### src/rtl/adam_pkg.sv
// adam_pkg: constants shared by the Adam weight-update sequencer and its
// gradient clamp.
//   - W / tag constants: every value carries a 2-bit exception tag above an
//     IEEE-754 single (00 zero, 01 normal, 10 inf, 11 NaN).
//   - state_t: sequencer FSM states.
//   - CLIP_MAG: tagged +1.0, the clamp magnitude.
//   - Adam coefficients (tagged single precision), kept here so the update
//     block and the sequencer agree on one source.
package adam_pkg;

    localparam int BIT_WIDTH = 32;
    localparam int EXTRA_BIT = 2;
    localparam int W         = BIT_WIDTH + EXTRA_BIT;

    localparam logic [1:0] TAG_ZERO   = 2'b00;
    localparam logic [1:0] TAG_NORMAL = 2'b01;
    localparam logic [1:0] TAG_INF    = 2'b10;
    localparam logic [1:0] TAG_NAN    = 2'b11;

    typedef enum logic [2:0] {
        IDLE,
        FETCH,
        WAIT_GRAD,
        ISSUE,
        WAIT_RES,
        WRITE,
        DONE
    } state_t;

    localparam logic [W-1:0] CLIP_MAG      = {TAG_NORMAL, 32'h3F80_0000};

    localparam logic [W-1:0] BETA_1        = {TAG_NORMAL, 32'h3F66_6666}; // 0.9
    localparam logic [W-1:0] BETA_2        = {TAG_NORMAL, 32'h3F7F_BE77}; // 0.999
    localparam logic [W-1:0] ONE_M_BETA_1  = {TAG_NORMAL, 32'h3DCC_CCCD}; // 0.1
    localparam logic [W-1:0] ONE_M_BETA_2  = {TAG_NORMAL, 32'h3A83_126F}; // 0.001
    localparam logic [W-1:0] EPSILON       = {TAG_NORMAL, 32'h322B_CC77}; // 1e-8

endpackage

### src/rtl/grad_clip.sv
// grad_clip: combinational clamp applied to captured gradients when the
// sequencer is built with GRAD_CLIP_EN.
//   grad_in  [W-1:0] : tagged gradient
//   grad_out [W-1:0] : clamped gradient
// Normals with |g| > 1.0 and infinities become +/-1.0 keeping the sign;
// NaN becomes tagged zero; everything else passes through.
module grad_clip
    import adam_pkg::*;
(
    input  logic [W-1:0] grad_in,
    output logic [W-1:0] grad_out
);

    logic [1:0]  tag;
    logic        sgn;
    logic [30:0] mag;

    assign tag = grad_in[W-1 -: 2];
    assign sgn = grad_in[31];
    assign mag = grad_in[30:0];

    always_comb begin
        grad_out = grad_in;
        if (tag == TAG_NAN) begin
            grad_out = '0;
        end else if ((tag == TAG_INF) ||
                     ((tag == TAG_NORMAL) && (mag > CLIP_MAG[30:0]))) begin
            grad_out = {TAG_NORMAL, sgn, CLIP_MAG[30:0]};
        end
    end

endmodule

### src/rtl/adam_update_sequencer.sv
// adam_update_sequencer: walks a layer's weights in index order and, for each
// weight, reads it, accepts one gradient, fires one single-cycle enable to the
// Adam update block and writes the result back. Exactly NUMBER_WEIGHTS enables
// per pass keep the Adam moment index aligned with the weight index.
//
// Build option: GRAD_CLIP_EN -- route captured gradients through grad_clip.
//
// Ports:
//   clk, rst            clock (rising), asynchronous active-high reset
//   start/busy/done     pass control; done pulses one cycle at pass end
//   pass_count [15:0]   completed passes, wraps
//   grad_valid/ready    gradient stream handshake, grad_data [W-1:0]
//   rd_addr/rd_data     weight memory read (data one cycle after address)
//   old_weight, delta_weight, adam_enable, updated_weight   Adam block link
//   wr_en/wr_addr/wr_data  weight memory write
module adam_update_sequencer
    import adam_pkg::*;
#(
    parameter int BIT_WIDTH      = 32,
    parameter int EXTRA_BIT      = 2,
    parameter int NUMBER_WEIGHTS = 4,
    parameter int UPDATE_LATENCY = 1,
    localparam int DW = BIT_WIDTH + EXTRA_BIT,
    localparam int AW = (NUMBER_WEIGHTS > 1) ? $clog2(NUMBER_WEIGHTS) : 1
) (
    input  logic          clk,
    input  logic          rst,
    input  logic          start,
    output logic          busy,
    output logic          done,
    output logic [15:0]   pass_count,
    input  logic          grad_valid,
    input  logic [DW-1:0] grad_data,
    output logic          grad_ready,
    output logic [AW-1:0] rd_addr,
    input  logic [DW-1:0] rd_data,
    output logic [DW-1:0] old_weight,
    output logic [DW-1:0] delta_weight,
    output logic          adam_enable,
    input  logic [DW-1:0] updated_weight,
    output logic          wr_en,
    output logic [AW-1:0] wr_addr,
    output logic [DW-1:0] wr_data
);

    // Latency counter holds UPDATE_LATENCY-1 down to 0.
    localparam int LW = (UPDATE_LATENCY > 1) ? $clog2(UPDATE_LATENCY) : 1;
    localparam logic [AW-1:0] LAST_IDX = AW'(NUMBER_WEIGHTS - 1);

    state_t          state;
    logic [AW-1:0]   idx;
    logic [LW-1:0]   lat_cnt;
    logic            wg_first;
    logic [DW-1:0]   grad_cap;

`ifdef GRAD_CLIP_EN
    grad_clip u_grad_clip (
        .grad_in  (grad_data),
        .grad_out (grad_cap)
    );
`else
    assign grad_cap = grad_data;
`endif

    // All outputs are registered and set on the transition into the state
    // that owns them, so each is valid for the whole of that state.
    always_ff @(posedge clk or posedge rst) begin
        if (rst) begin
            state        <= IDLE;
            idx          <= '0;
            lat_cnt      <= '0;
            wg_first     <= 1'b0;
            busy         <= 1'b0;
            done         <= 1'b0;
            pass_count   <= '0;
            grad_ready   <= 1'b0;
            rd_addr      <= '0;
            old_weight   <= '0;
            delta_weight <= '0;
            adam_enable  <= 1'b0;
            wr_en        <= 1'b0;
            wr_addr      <= '0;
            wr_data      <= '0;
        end else begin
            adam_enable <= 1'b0;
            wr_en       <= 1'b0;
            done        <= 1'b0;
            case (state)
                IDLE: begin
                    if (start) begin
                        idx     <= '0;
                        rd_addr <= '0;
                        busy    <= 1'b1;
                        state   <= FETCH;
                    end
                end
                FETCH: begin
                    grad_ready <= 1'b1;
                    wg_first   <= 1'b1;
                    state      <= WAIT_GRAD;
                end
                WAIT_GRAD: begin
                    // Read data for rd_addr is valid only in the first cycle
                    // here; later stall cycles must not overwrite it.
                    wg_first <= 1'b0;
                    if (wg_first) begin
                        old_weight <= rd_data;
                    end
                    if (grad_valid && grad_ready) begin
                        grad_ready   <= 1'b0;
                        delta_weight <= grad_cap;
                        adam_enable  <= 1'b1;
                        state        <= ISSUE;
                    end
                end
                ISSUE: begin
                    if (UPDATE_LATENCY == 0) begin
                        wr_en   <= 1'b1;
                        wr_addr <= idx;
                        wr_data <= updated_weight;
                        state   <= WRITE;
                    end else begin
                        lat_cnt <= LW'(UPDATE_LATENCY - 1);
                        state   <= WAIT_RES;
                    end
                end
                WAIT_RES: begin
                    if (lat_cnt == '0) begin
                        wr_en   <= 1'b1;
                        wr_addr <= idx;
                        wr_data <= updated_weight;
                        state   <= WRITE;
                    end else begin
                        lat_cnt <= lat_cnt - 1'b1;
                    end
                end
                WRITE: begin
                    if (idx == LAST_IDX) begin
                        done       <= 1'b1;
                        pass_count <= pass_count + 16'd1;
                        state      <= DONE;
                    end else begin
                        idx     <= idx + 1'b1;
                        rd_addr <= idx + 1'b1;
                        state   <= FETCH;
                    end
                end
                DONE: begin
                    busy  <= 1'b0;
                    state <= IDLE;
                end
                default: state <= IDLE;
            endcase
        end
    end

endmodule

### config.mk
export PLATFORM = asap7
export DESIGN_NAME = adam_update_sequencer
export DESIGN_NICKNAME = d
export VERILOG_FILES = /design/src/rtl/adam_pkg.sv /design/src/rtl/grad_clip.sv /design/src/rtl/adam_update_sequencer.sv
export SDC_FILE = /design/constraint.sdc
export NUM_CORES = 1
export LEC_CHECK = 0
export ABC_AREA = 1
export BUFFER_PORTS_ARGS = -buffer_cell BUFx2_ASAP7_75t_R
export CAP_MARGIN = 20
export CORE_MARGIN = 0.5
export CORE_UTILIZATION = 40
export CORNER = BC
export CTS_BUF_LIST = BUFx8_ASAP7_75t_R BUFx16f_ASAP7_75t_R
export DETAILED_ROUTE_END_ITERATION = 10
export GPL_ROUTABILITY_DRIVEN = 0
export PLACE_DENSITY = 0.76
export SYNTH_ARGS = -nofsm -noshare
export SYNTH_HDL_FRONTEND = slang
export SYNTH_SLANG_ARGS = --single-unit
### constraint.sdc
# times in ps, capacitances in fF
create_clock -name clk -period 700 [get_ports clk]
set_input_delay 70 -clock clk [delete_from_list [all_inputs] [get_ports clk]]
set_output_delay 70 -clock clk [all_outputs]
set_load 1 [all_outputs]
==> flow_metrics.tcl, run 1 <==
set metrics [dict create \
    fin_nets 1093 \
    die_area_um2 253 \
    cts-root-buf "BUFx8" \
    dpl.hpwl_mm 1.32 \
    netlist_instances 633 \
    drc 0 \
    routed_wl_mm 1.77 \
    postCtsSetupRepairBufs 0 \
    path_cells "AND3x1, NAND2x1, AO21x1" \
    start_util 0.404 \
    gr-usage-m3 0.165 \
    diodes 0 \
    dr.pass1.iters 4 \
    num_vias 6415 \
    areaGrowthSynthToFinish_pct 34.4 \
    rr_worst_depth 3 \
    cts_tree "done" \
    hold_path_depth 3 \
    synth_common_cells "INVx1 (170), DFFASRHQNx1 (131), AO21x1 (75)" \
    p_int_w 0.000872 \
    postCtsHoldBufs 0 \
    hold_viol 0 \
    ys_ff_latch 131 \
    worstHoldEndpoint "delta_weight[7]" \
    grt_pass1_wl_mm 2.84 \
    synth.top_cell.area_share 0.558 \
    p_comb_frac 0.371 \
    grt_use_m2 0.205 \
    grt_pass1_vias 6190 \
    min_from "grad_data[7]" \
    die_y_um 15.9 \
    wl_per_cell_um 1.60 \
    clk_latency_ps 58 \
    cp-start-kind "register" \
    clkPwrFrac 0.282 \
    grt_max_degree 47 \
    async_flop_share 1.00 \
    core_area_um2 221 \
    cp-end-kind "register" \
    ioPinCount 233 \
    status "finished clean" \
    drv_cap 0 \
    synth-seq-area-share 0.558 \
    synth_area_um2 89.0 \
    slew_viol_final 0 \
    gr-total-overflow 0 \
    cp_max_fo 40 \
    drive_gt1_frac 0.290 \
    powerDensity_nw_per_um2 11200 \
    arrival_ps 435 \
    grtUsageTotal 0.0877 \
    synth.most_common_cell "INVx1" \
    worstHoldPathType "in -> reg" \
    syn_avg_cell_area_um2 0.141 \
    rsz0062_at_grt "false" \
    setup_viol 0 \
    power.sequential.fraction 0.347 \
    worst_pin_slew_ps 207 \
    switchingPower_w 0.000462 \
    die_w_um 15.9 \
    synth_top_area_cell "DFFASRHQNx1" \
    regToRegEndpoint "old_weight[32]" \
    cellLeakagePower_nw 53.4 \
    clk_pin_slew_ps 12 \
    row_count 55 \
    ctsLongestPathBuffers 2 \
    max_freq_ghz 2.54 \
    synth_flop_cell "DFFASRHQNx1" \
    synth_area_leaders "DFFASRHQNx1 (56%), INVx1 (8.4%), AO21x1 (7.4%), AND3x1 (7.2%), NAND2x1 (5.2%)" \
    crit_required_ps 741 \
    ant_nets 0 \
    timing.final.crit_share 0.563 \
    setup.worst_path.start "state[0]" \
    switching_share 0.346 \
    cts_resized 0 \
    fin_skew_ps 4.59 \
    period_minus_slack_ps 394 \
    viasPerCell 5.78 \
    top_usage_layer "M2" \
    synthDistinctLibCells 24 \
    ir_drop_v 0.00341 \
    worst_path_largest_cell_delay_ps 129 \
    crit_slowest_cell "NAND2x1" \
    r2r_start "state[0]" \
    r2r_setup_slack_ps 306 \
    htree_levels 4 \
    portBuffers 232 \
    clock-sinks 131 \
    yosysWarnings 1 \
    finalNonFillerCells 1110 \
    finalSetupTns_ps 0 \
    critPathKind "reg -> reg" \
    drt_iter0_drc 155 \
    dp.cells 1078 \
    numCtsBuffers 17 \
    grtUsagem4 0.0385 \
    relSlewSlack 0.353 \
]
==> cells by family (layout without fill, tap and decap cells) <==
group,count (synthesis),in the layout,synth area share
other,1,131,0.000491
and+or+nand+nor,169,169,0.177
DFF,131,131,0.558
AOI/OAI and AO/OA,116,116,0.127
xor gates and xnor gates,12,12,0.0223
buffers and inverters,204,441,0.115
==> registers in the layout, indices dropped and copies added (netlist names), 2 cells and up <==
register and count:
delta_weight 34, wr_data 34, state 3, old_weight 34, pass_count 16, wr_addr 2
idx 2
==> power by group through the flow <==
stage / sequential (W) / combinational [W] / clock (W)
floorplan: 0.000455 / 0.000358 / 0
CTS: 0.000464 / 0.000500 / 0.000381
finish: 0.000463 / 0.000495 / 0.000376
global route: 0.000469 / 0.000525 / 0.000390
detailed placement: 0.000468 / 0.000498 / 0
global placement: 0.000467 / 0.000492 / 0
==> worst max-delay path by stage <==
stage	to	cells past startpoint
2_1_floorplan	adam_enable	1
3_3_place_gp	old_weight[33]	3
3_5_place_dp	old_weight[12]	3
4_1_cts	old_weight[32]	3
5_1_grt	delta_weight[12]	5
6_report	old_weight[32]	3
==> final cells by class <==
class,instances,area [µm²]
clock inverter,15,1.50
timing repair buffer,235,17.4
multi-input combinational,297,29.1
inverter,174,7.71
tie,131,5.73
fill,1210,101
sequential,131,49.7
clock buffer,17,5.31
tap,110,3.21
==> layer usage <==
metal  vias to the layer above  wire [µm]
M1                        2482          -
M2                        3338        645
M3                         460        829
M4                         135        218
M5                           0         80
M6                           0          0
M7                           -          0
==> placed cells by master (no fill, tap or decap), drive strengths merged <==
master     count
CKINVDC        1
AO21          75
TIEHI        131
NOR2          25
OR3            1
AND3          73
OA21           2
OAI21         36
BUF          252
OR4            2
NAND3          9
NAND2         54
DFFASRHQN    131
AND2           3
XOR2          12
INV          188
AND4           2
AOI21          3
==> critical path, delay by kind of cell (launching register included) <==
kind             cells  cell delay [ps]
AND/OR/NAND/NOR      2              226
flip-flops           1              112
AO/OA/AOI/OAI        1               28
==> metrics by stage <==
step	hold slack, ps	power [W]	area, µm²	setup WS (ps)	util
2_1_floorplan	37.0	0.000813	94.7	386	-
3_3_place_gp	38.3	0.000960	112	305	0.510
3_5_place_dp	39.4	0.000966	113	302	0.512
4_1_cts	20.4	0.00134	120	298	0.542
5_1_grt	19.5	0.00138	120	288	0.542
6_report	21.1	0.00133	120	306	0.542
(Power assumes the default switching activity.)
==> run 2, diff against run 1 <==
- PLACE_DENSITY: 0.76 -> 0.79
- clock period: 700 -> 330 ps (I/O delays scaled with it)
==> flow_metrics.tcl, run 2 (synthesized netlist as in run 1, its figures left out) <==
set metrics [dict create \
    switching_share 0.345 \
    clkPwrFrac 0.281 \
    wl_m2_um 663 \
    timing.final.crit_share 0.702 \
    mostFrequentLayoutCell "BUFx2" \
    powerDensity_nw_per_um2 22300 \
    fin_nets 1236 \
    critPathKind "reg -> reg" \
    reg_top3 "delta_weight (34), old_weight (34), wr_data (34)" \
    clk_pin_slew_ps 10 \
    period_minus_slack_ps 232 \
    numCtsBuffers 17 \
    viasPerCell 5.73 \
    ctsLongestPathBuffers 2 \
    clk_latency_ps 58 \
    dr.pass1.iters 3 \
    grtUsageTotal 0.0974 \
    gr-total-overflow 0 \
    worstHoldPathType "in -> async" \
    dp.cells 1084 \
    p_comb_frac 0.389 \
    wl_m3_um 990 \
    switchingPower_w 0.00100 \
    hold_viol 0 \
    row_count 55 \
    drive_gt1_frac 0.380 \
    cts_tree "done" \
    finalNonFillerCells 1253 \
    drt_iter0_drc 142 \
    arrival_ps 282 \
    die_y_um 15.9 \
    grt_pass1_wl_mm 3.16 \
    grt_pass1_vias 6929 \
    ant_nets 0 \
    ioPinCount 233 \
    finalSetupTns_ps 0 \
    relSlewSlack 0.565 \
    max_freq_ghz 4.32 \
    status "finished clean" \
    num_vias 7183 \
    start_util 0.404 \
    worst_pin_slew_ps 139 \
    wl_per_cell_um 1.58 \
    power.sequential.fraction 0.330 \
    slew_viol_final 0 \
    routed_wl_mm 1.98 \
    cts-root-buf "BUFx8" \
    drv_cap 0 \
    areaGrowthSynthToFinish_pct 46.2 \
    htree_levels 4 \
    die_area_um2 253 \
    grt_max_degree 49 \
    ir_drop_v 0.00697 \
    crit_required_ps 380 \
    p_int_w 0.00190 \
    final_cell_mix "BUFx2 (369), INVx1 (169), DFFASRHQNx1 (131), TIEHIx1 (131), AO21x1 (75)" \
    fin_skew_ps 4.54 \
    cellLeakagePower_nw 60.3 \
    r2r_setup_slack_ps 98 \
    dpl.hpwl_mm 1.32 \
    rr_worst_depth 5 \
    diodes 0 \
    cp-end-kind "register" \
    cts_resized 0 \
    clock-sinks 131 \
    post-place-ws_ps 108 \
    worst_slack_ps 98.3 \
    m4WireLength_um 227 \
    finish.instance_area_um2 130 \
    cp-start-kind "register" \
    rsz0062_at_grt "false" \
    drc 0 \
    die_w_um 15.9 \
    core_area_um2 221 \
    portBuffers 232 \
    setup_viol 0 \
    place_area_um2 113 \
    cp_max_fo 25 \
]
## run 2: changes by cell type in the layout (fill, tap and decap cells not counted)
cell	delta
INVx1	-1
INVx3	+2
CKINVDCx5p33	-1
INVx4	-1
INVx2	-2
BUFx3	+4
BUFx2	+137
BUFx16f	-1
INVx5	+1
BUFx6f	+3
BUFx8	+2
## run 2: path summary, 6_finish.rpt
check                      startpoint               end
min in group clk           grad_valid          state[0]
max                          state[2]  delta_weight[16]
min reg2reg                      busy              busy
min                               rst   delta_weight[9]
max in group asynchronous         rst    pass_count[10]
max reg2reg                  state[2]  delta_weight[16]
## run 2: per-layer routing
layer	global-route usage	vias up	part of all wire
M1	-	2768	-
M5	0.0325	0	0.049
M3	0.200	527	0.50
M7	0	-	0
M4	0.0322	132	0.11
M2	0.214	3756	0.34
M6	0	0	0
## run 2: repair_timing
action / 4_1_cts / 5_1_grt
endpoints found under the hold margin: 117 / 0
hold buffers: 137 / 0
setup buffers: 0 / 0
## run 2: metrics by stage
step,hold slack (ps),total power [W],util
final,0.374,0.00290,0.590
after global routing,2.78,0.00300,0.590
after CTS,2.65,0.00291,0.590
after detailed placement,38.3,0.00206,0.514
after global placement,38.2,0.00204,0.514
after floorplan,33.7,0.00172,-
## run 2: worst max-delay path, stage by stage (launching register included)
cell and delay, ps:
DFFASRHQNx1 59, INVx2 17, OR4x2 68, BUFx6f 39, NAND2x1 16, OAI21x1 10
## run 2: power groups by stage
stage | Combinational, W | Sequential (W) | Clock [W]
2_1_floorplan | 0.000760 | 0.000964 | 0
3_3_place_gp | 0.00108 | 0.000964 | 0
3_5_place_dp | 0.00109 | 0.000969 | 0
4_1_cts | 0.00113 | 0.000959 | 0.000828
5_1_grt | 0.00119 | 0.000968 | 0.000845
6_report | 0.00113 | 0.000958 | 0.000817
## run 2: cell type report
type / count / area [µm²]
Fill cell: 1058 / 90.4
Timing Repair Buffer: 378 / 27.9
Multi-Input combinational cell: 297 / 29.1
Clock buffer: 19 / 5.66
Tie cell: 131 / 5.73
Tap cell: 110 / 3.21
Sequential cell: 131 / 49.7
Inverter: 174 / 7.71
Clock inverter: 13 / 1.18
==> run 3, diff against run 2 <==
- ABC_AREA: 1 -> 0
- clock period: 330 -> 200 ps (I/O delays scaled with it)
==> flow_metrics.tcl, run 3 <==
set metrics [dict create \
    num_vias 7539 \
    grtUsageTotal 0.105 \
    synth_area_um2 85.8 \
    wl_m2_um 687 \
    cts-root-buf "BUFx8" \
    ctsLongestPathBuffers 2 \
    worst-path-buf-inv 2 \
    clk_pin_slew_ps 10 \
    critPathTopFamily "simple AND/OR/NAND/NOR gates" \
    cp_max_fo 26 \
    clock-sinks 131 \
    timing.final.crit_share 1.01 \
    synth.top_cell.area_share 0.578 \
    rr_worst_depth 5 \
    synth_area_leaders "DFFASRHQNx1 (58%), OA21x2 (13%), OR2x2 (7.2%), INVx1 (6.7%), NAND2x1 (4.3%)" \
    grt_pass1_wl_mm 3.33 \
    power_w 0.00522 \
    synth-seq-area-share 0.578 \
    hold_viol 5 \
    wl_m3_mm 1.14 \
    synth.most_common_cell "INVx1" \
    path_cells "INVx2, OR4x2, BUFx10, NAND2x1, OA21x2" \
    row_count 54 \
    relSlewSlack 0.711 \
    drv_cap 0 \
    cp-start-kind "register" \
    m4WireLength_um 225 \
    drt_iter0_drc 192 \
    portBuffers 232 \
    yosysWarnings 1 \
    grt_pass1_vias 7294 \
    synthDistinctLibCells 31 \
    start_util 0.404 \
    cp-end-kind "register" \
    core_area_um2 213 \
    synth_xor_area_frac 0.0270 \
    reg_top3 "delta_weight (34), old_weight (34), wr_data (34)" \
    critPathKind "reg -> reg" \
    fin_nets 1303 \
    synth_flop_cell "DFFASRHQNx1" \
    drc 0 \
    synth_top_area_cell "DFFASRHQNx1" \
    grt_max_degree 36 \
    ant_nets 0 \
    final_core_util 0.643 \
    hold_ws_ps -2.87 \
    clk_latency_ps 63 \
    fin_skew_ps 9.70 \
    crit_cells 5 \
    rsz0062_at_grt "true" \
    die_w_um 15.6 \
    finalSetupTns_ps -2.60 \
    synth_comb_area_leader "simple AND/OR/NAND/NOR gates" \
    netlist_instances 571 \
    r2r_start "state[0]" \
    crit_required_ps 241 \
    setup_viol 2 \
    synth_common_cells "INVx1 (132), DFFASRHQNx1 (131), OA21x2 (111)" \
    syn_avg_cell_area_um2 0.150 \
    violations "negative hold slack, negative setup slack" \
    gr-total-overflow 0 \
    htree_levels 4 \
    ioPinCount 233 \
    cts_tree "done" \
    ys_ff_latch 131 \
    drive_gt1_frac 0.612 \
    diodes 0 \
    die_area_um2 245 \
    period_minus_slack_ps 202 \
    synth-adder-area-share 0 \
    viasPerCell 5.72 \
    ir_drop_v 0.0108 \
    dpl.hpwl_mm 1.32 \
    wl_per_cell_um 1.62 \
    numCtsBuffers 17 \
    worst_pin_slew_ps 92.6 \
    synth_compound_area_frac 0.145 \
    status "finished, violations left" \
    final_cell_mix "BUFx2 (468), INVx1 (133), DFFASRHQNx1 (131), TIEHIx1 (131), OA21x2 (111)" \
    routed_wl_mm 2.14 \
    die_y_um 15.6 \
    place_area_um2 112 \
    worst_slack_ps -2.31 \
    areaGrowthSynthToFinish_pct 59.3 \
    arrival_ps 243 \
    cellLeakagePower_nw 74.3 \
    powerDensity_nw_per_um2 38200 \
    synth-simple-area-share 0.149 \
    dr.pass1.iters 3 \
    slew_viol_final 0 \
    mostFrequentLayoutCell "BUFx2" \
    setup.worst_path.start "state[0]" \
    worst_path_largest_cell_delay_ps 50 \
    max_freq_ghz 4.94 \
    async_flop_share 1.00 \
    finish.instance_area_um2 137 \
    crit_slowest_cell "DFFASRHQNx1" \
    worstHoldPathType "in -> async" \
]
==> run 3: power by group <==
group	internal, W	total [W]	switching (W)
logic	0.00120	0.00210	0.000901
clock network	0.000824	0.00131	0.000483
registers	0.00160	0.00181	0.000206
==> run 3: final cells by class <==
| cell class | count | area [µm²] |
|---|---|---|
| tie cells | 131 | 5.73 |
| clock buffers | 18 | 5.48 |
| flip-flops and latches | 131 | 49.7 |
| multi-input cells | 275 | 27.5 |
| clock inverters | 14 | 1.08 |
| repair buffers | 505 | 38.1 |
| fillers | 928 | 75.8 |
| well taps | 108 | 3.15 |
| inverters | 136 | 6.08 |
==> run 3: tightest hold or removal path, delay by kind of cell <==
kind	cells	cell delay [ps]
buffers and inverters	4	59
==> run 3: per-layer routing <==
layer,share of wire,GRT usage,up-vias
M7,0,0,-
M1,-,-,2845
M4,0.11,0.0348,144
M2,0.32,0.223,3967
M3,0.53,0.224,583
M5,0.042,0.0294,0
M6,0,0,0
==> run 3: cell families after synthesis <==
kind of cell	after synthesis
AOI/OAI and AO/OA	120
DFF	131
buffers and inverters	164
and+or+nand+nor	141
other	1
xor gates and xnor gates	14
==> run 3: stage by stage <==
stage                     cells  worst slack [ps]
after CTS                  1286              4.74
after global placement     1039              11.7
after detailed placement   1039              9.55
after global routing       1318             -3.59
after floorplan             701              8.94
final                      1318             -2.31
==> run 3: repair_timing <==
action	CTS	global route
hold buffers	215	20
resized for setup	0	2
setup buffers	0	11
hold endpoints to repair	132	20
setup endpoints to repair	0	54
==> run 3: path summary, 6_finish.rpt <==
check / to / slack (ps)
max: old_weight[29] / -2
min: old_weight[21] / -3
max reg2reg: old_weight[29] / -2
min reg2reg: wg_first / 42
max in group asynchronous: delta_weight[18] / 126
min in group clk: idx[1] / 0.4
